[src/rtl/csa_sub_pipe.sv]
// Two-stage carry-select subtractor with valid/ready flow control.
// Stage 1 resolves the low half and both upper-half candidates; stage 2 selects.
module csa_sub_pipe #(
  parameter int WIDTH = 64
) (
  input  logic             clk,
  input  logic             rst,
  input  logic             in_valid,
  output logic             in_ready,
  input  logic [WIDTH-1:0] a,
  input  logic [WIDTH-1:0] b,
  input  logic             b_in,
  output logic             out_valid,
  input  logic             out_ready,
  output logic [WIDTH-1:0] diff,
  output logic             b_out,
  output logic             zero,
  output logic             ovf
);

  localparam int H = WIDTH / 2;

  logic         s1_valid;
  logic         s2_valid;
  logic         s1_accept;
  logic         s2_accept;

  logic [H-1:0] s1_lo;
  logic [H-1:0] s1_hi0;
  logic [H-1:0] s1_hi1;
  logic         s1_lc;
  logic         s1_c0;
  logic         s1_c1;
  logic         s1_am;
  logic         s1_bm;

  logic [H-1:0] a_lo;
  logic [H-1:0] a_hi;
  logic [H-1:0] nb_lo;
  logic [H-1:0] nb_hi;
  logic [H:0]   lo_sum;
  logic [H:0]   hi0_sum;
  logic [H:0]   hi1_sum;

  logic [H-1:0]     sel_hi;
  logic             sel_c;
  logic [WIDTH-1:0] res;

  assign s2_accept = !s2_valid || out_ready;
  assign s1_accept = !s1_valid || s2_accept;
  assign in_ready  = s1_accept;
  assign out_valid = s2_valid;

  assign a_lo  = a[H-1:0];
  assign a_hi  = a[WIDTH-1:H];
  assign nb_lo = ~b[H-1:0];
  assign nb_hi = ~b[WIDTH-1:H];

  // Subtraction as a + ~b + ~b_in; the borrow is the inverted carry.
  assign lo_sum  = {1'b0, a_lo} + {1'b0, nb_lo}
                 + {{H{1'b0}}, ~b_in};
  assign hi0_sum = {1'b0, a_hi} + {1'b0, nb_hi};
  assign hi1_sum = {1'b0, a_hi} + {1'b0, nb_hi}
                 + {{H{1'b0}}, 1'b1};

  assign sel_hi = s1_lc ? s1_hi1 : s1_hi0;
  assign sel_c  = s1_lc ? s1_c1  : s1_c0;
  assign res    = {sel_hi, s1_lo};

  always_ff @(posedge clk or posedge rst) begin
    if (rst) begin
      s1_valid <= 1'b0;
      s1_lo    <= '0;
      s1_hi0   <= '0;
      s1_hi1   <= '0;
      s1_lc    <= 1'b0;
      s1_c0    <= 1'b0;
      s1_c1    <= 1'b0;
      s1_am    <= 1'b0;
      s1_bm    <= 1'b0;
    end else if (s1_accept) begin
      s1_valid <= in_valid;
      if (in_valid) begin
        s1_lo  <= lo_sum[H-1:0];
        s1_lc  <= lo_sum[H];
        s1_hi0 <= hi0_sum[H-1:0];
        s1_c0  <= hi0_sum[H];
        s1_hi1 <= hi1_sum[H-1:0];
        s1_c1  <= hi1_sum[H];
        s1_am  <= a[WIDTH-1];
        s1_bm  <= b[WIDTH-1];
      end
    end
  end

  always_ff @(posedge clk or posedge rst) begin
    if (rst) begin
      s2_valid <= 1'b0;
      diff     <= '0;
      b_out    <= 1'b0;
      zero     <= 1'b0;
      ovf      <= 1'b0;
    end else if (s2_accept) begin
      s2_valid <= s1_valid;
      if (s1_valid) begin
        diff  <= res;
        b_out <= ~sel_c;
        zero  <= (res == '0);
        ovf   <= (s1_am != s1_bm) && (res[WIDTH-1] != s1_am);
      end
    end
  end

endmodule

[config.mk]
export PLATFORM = asap7
export DESIGN_NAME = csa_sub_pipe
export DESIGN_NICKNAME = d
export VERILOG_FILES = /design/src/rtl/csa_sub_pipe.sv
export SDC_FILE = /design/constraint.sdc
export NUM_CORES = 1
export LEC_CHECK = 0
export ABC_AREA = 1
export BUFFER_PORTS_ARGS = -buffer_cell BUFx2_ASAP7_75t_R
export CORE_MARGIN = 2.5
export CORE_UTILIZATION = 35
export CORNER = TC
export DETAILED_ROUTE_END_ITERATION = 6
export GPL_ROUTABILITY_DRIVEN = 0
export HOLD_SLACK_MARGIN = 6.0
export SYNTH_ARGS = -nofsm -noshare
export SYNTH_HDL_FRONTEND = slang
export SYNTH_SLANG_ARGS = --single-unit
[constraint.sdc]
# times in ps, capacitances in fF
create_clock -name clk -period 670 [get_ports clk]
set_clock_uncertainty 15 [all_clocks]
set_input_delay 67 -clock clk [delete_from_list [all_inputs] [get_ports clk]]
set_output_delay 67 -clock clk [all_outputs]
set_load 2 [all_outputs]
# Word level (Yosys, flattened, before mapping)
# Index checks and enable logic that the tools add are counted.
# totals
register_bits,170
elab_cells,34
# op_classes
addsub,4
eq_ne,2
mux,2
bitwise,4
reduce_logical,8
# ops
op,n
32-bit by 32-bit adder with 33-bit output,2
64-bit zero test,1
32-bit inverter,2
33-bit by 1-bit adder with 33-bit output,1
33-bit by 1-bit adder with 33-bit output (second input constant),1
32-bit 2-to-1 mux,1
2-bit AND reduction,2
1-bit zero test,2
1-bit logical OR,2
1-bit != test,2
1-bit inverter,2
1-bit logical AND,1
1-bit 2-to-1 mux,1

# Longest topological paths before layout
# Gate-level depths: netlist (run 1).
# depth
word_depth,4
depth_mapped,19
depth_no_buf,19

# Worst setup path before layout (run 1)
# OpenSTA, ideal clock, no wires.
# synth_path
kind,in2reg
from,input port a[32]
to,register s1_hi1[16]
t_arrival_ps,419.0
t_required_ps,636.2
setup_slack_ps,217.2
cell_stages,16
path_buffers,0
cell_sequence,INVx1 -> NOR2x2 -> INVx2 -> FAx1 -> XNOR2x2 -> NAND2x1 -> INVx1 -> OAI21x1 -> NOR2x1 -> NAND2x1 -> NOR3x1 -> NAND3x2 -> NOR2x2 -> NAND2x2 -> XOR2x1 -> AO21x2
# synth_between
elab_chain_len,2
# synth_lines
element,line_no,text
from (decl),10,"input logic [WIDTH-1:0] a,"
32-bit by 32-bit adder with 33-bit output,63,"assign hi1_sum = {1'b0, a_hi} + {1'b0, nb_hi}"
33-bit by 1-bit adder with 33-bit output,64,"+ {{H{1'b0}}, 1'b1};"
to (signal assigned),88,s1_hi1 <= hi1_sum[H-1:0];
to (decl),30,logic [H-1:0] s1_hi1;
# No other way between the ends.
# A chain may end at the register's enable or synchronous reset.

# Final worst setup path (run 1)
# layout_path
from,register s1_lc
to,register zero
# layout_between
elab_chain_len,2
# layout_lines
element,line_no,text
from (decl),31,logic s1_lc;
from (signal assigned),85,s1_lc <= lo_sum[H];
32-bit 2-to-1 mux,66,assign sel_hi = s1_lc ? s1_hi1 : s1_hi0;
64-bit zero test,108,zero <= (res == '0);
to (signal assigned),108,
to (decl),17,"output logic zero,"
# No other way between the ends.

==> results of run 1 <==
-- synthesized netlist by cell type (all sizes together) --
cell,count
FA,3
NOR3,7
AND5,8
AOI21,78
DFFASRHQN,170
AO21,256
AOI211,1
OAI22,1
OAI21,88
AND3,16
OR2,3
AOI221,1
AO221,4
XOR2,69
NOR2,265
OA211,2
MAJ,1
OA21,16
AND4,9
NAND2,108
BUF,43
NAND3,14
OR4,1
INV,243
XNOR2,71
AND2,120
TIEHI,1
AOI22,1
OR3,11
-- worst paths after layout --
check,from,to,slack (ps)
hold reg to reg,s1_hi1[7],s1_hi1[7],41
hold / removal,in_valid,s1_valid,11
setup / recovery,s1_lc,zero,225
min in group asynchronous,rst,ovf,16
setup reg to reg,s1_lc,zero,225
max in group asynchronous,rst,s1_hi1[12],469
-- power by group through the flow --
stage                     registers [mW]  clock network (mW)  logic, mW
after floorplan                    0.407                   0      0.429
after global placement             0.410                   0      0.539
after detailed placement           0.411                   0      0.542
after CTS                          0.406               0.335      0.544
after global routing               0.410               0.344      0.572
final                              0.406               0.330      0.539
-- flip-flops by register name, indices dropped and copies added, names as in the netlist --
register	cells
s1_hi0	32
b_out	1
zero	1
s1_c0	1
out_valid	1
diff	64
s1_lo	32
s1_c1	1
s1_hi1	32
s1_am	1
s1_bm	1
s1_lc	1
s1_valid	1
ovf	1
-- area by class of cell --
cell class / count / area, um^2 / share of cell area (%)
timing repair buffer: 215 / 17.1 / 7.34
clock buffer: 21 / 5.96 / 2.56
tap: 174 / 5.07 / 2.18
sequential: 170 / 64.4 / 27.7
clock inverter: 11 / 1.24 / 0.533
tie: 170 / 7.44 / 3.20
inverter: 243 / 10.9 / 4.70
multi-input combinational: 1154 / 120 / 51.8
-- critical path: cells and delay by family, from the launching register on --
family                 cells  cell delay, ps
buffers and inverters      3             201
and+or+nand+nor            2              87
DFF                        1              55
AOI/OAI and AO/OA          2              46
-- cell usage in the layout, fill, tap and decap left out, types with 3 or more instances in the layout --
master,Yosys,final
BUFx16f,0,16
OR2x2,3,3
OR3x1,11,11
NAND3x1,12,12
OAI21x1,88,88
FAx1,3,3
INVx4,1,8
AO21x1,254,254
NOR3x1,6,6
NOR2x2,8,8
XNOR2x2,70,70
AO221x1,4,4
INVx2,4,5
TIEHIx1,1,170
XOR2x2,67,67
NOR2x1,257,257
DFFASRHQNx1,170,170
AND2x2,120,120
INVx1,236,233
OA21x2,16,16
AND5x1,8,8
AOI21x1,78,78
AND3x1,15,15
BUFx10,0,3
BUFx2,41,208
INVx3,1,3
AND4x1,9,9
NAND2x1,103,103
BUFx24,0,3
NAND2x2,5,5
-- repair_timing --
| item | in CTS | in global routing |
|---|---|---|
| endpoints found under the setup margin | 0 | 0 |
| setup buffers | 0 | 0 |
| hold buffers | 4 | 2 |
| hold endpoints to repair | 3 | 15 |
-- layer usage --
layer  global-route usage [%]  up-vias  part of all wire [%]
M1                          -     5650                     -
M2                       16.0     7782                    42
M3                       13.0      581                    46
M4                       2.27      123                   8.4
M5                       1.83        4                   3.7
M6                          0        4                     0
M7                          0        -                     0
-- per-stage QoR --
| step | total power [mW] | instance area [um^2] | hold WS, ps | std cells | setup slack [ps] |
|---|---|---|---|---|---|
| after floorplan | 0.835 | 206 | 38.5 | 1780 | 125 |
| after global placement | 0.950 | 224 | 40.7 | 2117 | 165 |
| after detailed placement | 0.953 | 224 | 41.2 | 2117 | 160 |
| after CTS | 1.29 | 231 | 7.93 | 2153 | 220 |
| after global routing | 1.33 | 233 | 9.68 | 2158 | 209 |
| final | 1.28 | 233 | 11.2 | 2158 | 225 |
-- cells by family (layout without fill, tap and decap cells) --
group,after synthesis,after routing,share of synthesized area (%)
compound gates,448,448,22.6
xor+xnor,140,140,11.3
fa+ha+maj,4,4,0.374
buf+inv,286,490,7.09
flops,170,170,32.4
other cells,1,170,0.0220
simple gates,562,562,26.3
==> impl_metrics.tcl, run 1 <==
set metrics [dict create \
    status "finished, final reports clean" \
    die_h_um 28.8 \
    p_leak_nw 154 \
    cts_buffers 17 \
    m2_length_mm 1.97 \
    wirelength_mm 4.71 \
    clock_latency_ps 82 \
    max_slew_margin_pct 27.8 \
    peakVddDrop_mv 2.73 \
    cp-end-kind "register" \
    grt_util_all_layers_pct 6.79 \
    cpPeakStageDelay_ps 112 \
    clk_pin_slew_ps 14 \
    cts_max_path_buffers 2 \
    rsz0062_at_grt "false" \
    wl_m4_um 395 \
    cap_violations 0 \
    final_nets 2107 \
    ant_nets 0 \
    crit_chain "BUFx3, INVx1, BUFx3, AO21x1, AND5x1, AND5x1, AO21x1" \
    start_kind "register" \
    cpMaxStageDelayCell "INVx1" \
    powerDensity_nw_per_um2 5480 \
    ys_ff_latch 170 \
    p_comb_share_pct 42.3 \
    coreArea_um2 558 \
    worst_pin_slew_ps 231 \
    synth_top_cell_area_share_pct 32.4 \
    min_path_cells 2 \
    top_level_ports 202 \
    drv_slew 0 \
    vias 14100 \
    clock_sinks 170 \
    num_rows 87 \
    clockRootBuffer "BUFx8" \
    ys_seq_area_share_pct 32.4 \
    drive_above_1_share_pct 28.0 \
    min_period_ps 445 \
    yosys-top-cells-area "DFFASRHQNx1, NOR2x1, AO21x1" \
    fin_crit_sh_pct 66.5 \
    internal_power_mw 0.797 \
    cts_tree "done" \
    worst-path-max-fanout 35 \
    grt_max_degree 158 \
    syn_inst 1611 \
    grt_pass1_vias 13100 \
    fillers 2916 \
    htree_levels 4 \
    n_antenna_cell 0 \
    yosysUniqueCellTypes 42 \
    critPathArrivalTime_ps 488 \
    portBuffers 201 \
    cts_resized 0 \
    netlist_area_um2 199 \
    hold_violations 0 \
    avgRoutedWirePerCell_um 2.18 \
    pwr-share-clk_pct 25.9 \
    fmax_ghz 2.25 \
    yosysWarnings 1 \
    hold_path_class "in2reg" \
    grt_pass1_wl_mm 7.17 \
    seqPwrFrac_pct 31.8 \
    setup_tns_ps 0 \
    finalSetupViolCount 0 \
    die_w_um 28.8 \
    final_core_util_pct 41.7 \
    first_pass_iters 4 \
    design.die.area_um2 832 \
    postSynthAreaPerCell_um2 0.124 \
    vias_per_cell 6.55 \
    dr_wl_m3_mm 2.16 \
    power.switching_mw 0.478 \
    grt_overflow 0 \
    syn_to_final_growth_pct 16.9 \
    ff2ff_path_depth 7 \
    dp_hpwl_mm 3.92 \
    swShare_pct 37.5 \
    worstSetupPathType "reg2reg" \
    yosysTopAreaCell "DFFASRHQNx1" \
    initial_utilization_pct 35.7 \
    drc 0 \
    drtIter0Drc 268 \
    crit_required_ps 713 \
]
No activity file was read; power rests on OpenSTA's default activity.
==> run 2, diff against run 1 <==
Clock period 670 ps to 400 ps, I/O delays scaled along.
==> impl_metrics.tcl, run 2 (synthesis results as in run 1) <==
set metrics [dict create \
    status "finished, final reports clean" \
    ant_nets 0 \
    cts_max_path_buffers 2 \
    cts_resized 0 \
    min_period_ps 378 \
    critPathArrivalTime_ps 416 \
    syn_to_final_growth_pct 24.4 \
    fmax_ghz 2.65 \
    cts_setup_buffers 0 \
    min_path_cells 4 \
    clockRootBuffer "BUFx8" \
    drc 0 \
    largest_reg_flops 64 \
    initial_utilization_pct 35.7 \
    n_antenna_cell 0 \
    grt_pass1_vias 14100 \
    top_register "diff" \
    max_slew_margin_pct 59.0 \
    fin_area_um2 247 \
    ff2ff_path_depth 7 \
    cts_buffers 17 \
    wirelength_mm 4.82 \
    finalPower_mw 2.24 \
    final_nets 2276 \
    fin_crit_sh_pct 94.5 \
    vias_per_cell 6.40 \
    grt_max_degree 69 \
    drtIter0Drc 285 \
    num_rows 87 \
    drive_above_1_share_pct 33.8 \
    hold_path_class "in2reg" \
    clk_pin_slew_ps 13 \
    crit_required_ps 438 \
    grt_util_all_layers_pct 6.99 \
    portBuffers 201 \
    final_cell_mix "NOR2x1, AO21x1, INVx1" \
    r2r_end "zero" \
    top_level_ports 202 \
    ctsHoldBuffers 26 \
    cp-end-kind "register" \
    start_kind "primary input" \
    finalSetupViolCount 0 \
    grt_overflow 0 \
    cts_tree "done" \
    worstSetupPathType "in2reg" \
    first_pass_iters 4 \
    clock_sinks 170 \
    vias 14900 \
    timing.rr.start "s1_lc" \
    hp-start "a[0]" \
    placed_cell_area_um2 238 \
    coreArea_um2 558 \
    ff2ff_setup_slack_ps 60 \
    powerDensity_nw_per_um2 9030 \
    die_h_um 28.8 \
    cap_violations 0 \
    avgRoutedWirePerCell_um 2.07 \
    fillers 2954 \
    drv_slew 0 \
    layout_commonest_cell "NOR2x1" \
    die_w_um 28.8 \
    worst-path-max-fanout 7 \
    design.die.area_um2 832 \
    hold_violations 0 \
    rsz0062_at_grt "false" \
    holdPathEnd "s1_lo[0]" \
    worst_pin_slew_ps 131 \
    dp_hpwl_mm 4.11 \
    clock_latency_ps 80 \
    p_leak_nw 173 \
    peakVddDrop_mv 5.15 \
    htree_levels 4 \
    grt_pass1_wl_mm 7.44 \
]
## run 2: worst max path at each step
| stage | from | to | slack [ps] |
|---|---|---|---|
| after floorplan | a[32] | s1_hi1[22] | -20 |
| after global placement | a[32] | s1_hi1[27] | -54 |
| after detailed placement | a[32] | s1_hi1[27] | -57 |
| after CTS | a[32] | s1_hi1[16] | 23 |
| after global routing | a[32] | s1_hi1[16] | 6 |
| final | a[32] | s1_hi1[16] | 22 |
## run 2: area by class of cell
cell class              count  area, um^2  area share, %
clock inverters             7       0.846          0.342
tie cells                 170        7.44           3.01
repair buffers            384        31.4           12.7
well taps                 174        5.07           2.05
clock buffers              24        6.52           2.63
multi-input cells        1154         121           48.7
flip-flops and latches    170        64.4           26.0
inverters                 243        11.1           4.47
## run 2: stage by stage
stage	cells	setup slack, ps	util (%)	hold WS, ps	TNS [ps]
3_3_place_gp	2269	-54.0	42.7	40.4	-981
6_report	2326	22.0	44.3	6.81	0
5_1_grt	2326	5.50	44.3	7.58	0
3_5_place_dp	2269	-57.0	42.7	40.9	-1065
2_1_floorplan	1780	-20.0	-	21.8	-122
4_1_cts	2326	22.9	44.3	9.42	0
## run 2: power by group
group | switching (mW) | total, mW | internal [mW] | leakage (nW)
registers | 0.0769 | 0.681 | 0.604 | 29.2
clock network | 0.216 | 0.565 | 0.349 | 10.9
logic | 0.518 | 0.989 | 0.471 | 133
total | 0.811 | 2.24 | 1.42 | 173
## run 2: critical path: stages
cell	delay (ps)
BUFx2	24
INVx8	9
NOR2x2	11
INVx2	10
FAx1	38
NAND2x1	17
AOI21x1	21
AOI21x1	20
OAI21x1	22
XNOR2x2	44
NAND2x2	22
INVx4	12
NAND3x2	21
NOR2x2	28
NAND2x2	27
XOR2x1	25
AO21x2	21
## run 2: per-layer routing
layer	global-route usage, %	wire [um]
M7	0	0
M6	0	0
M5	1.87	175
M4	2.87	500
M3	13.3	2200
M2	16.1	1940
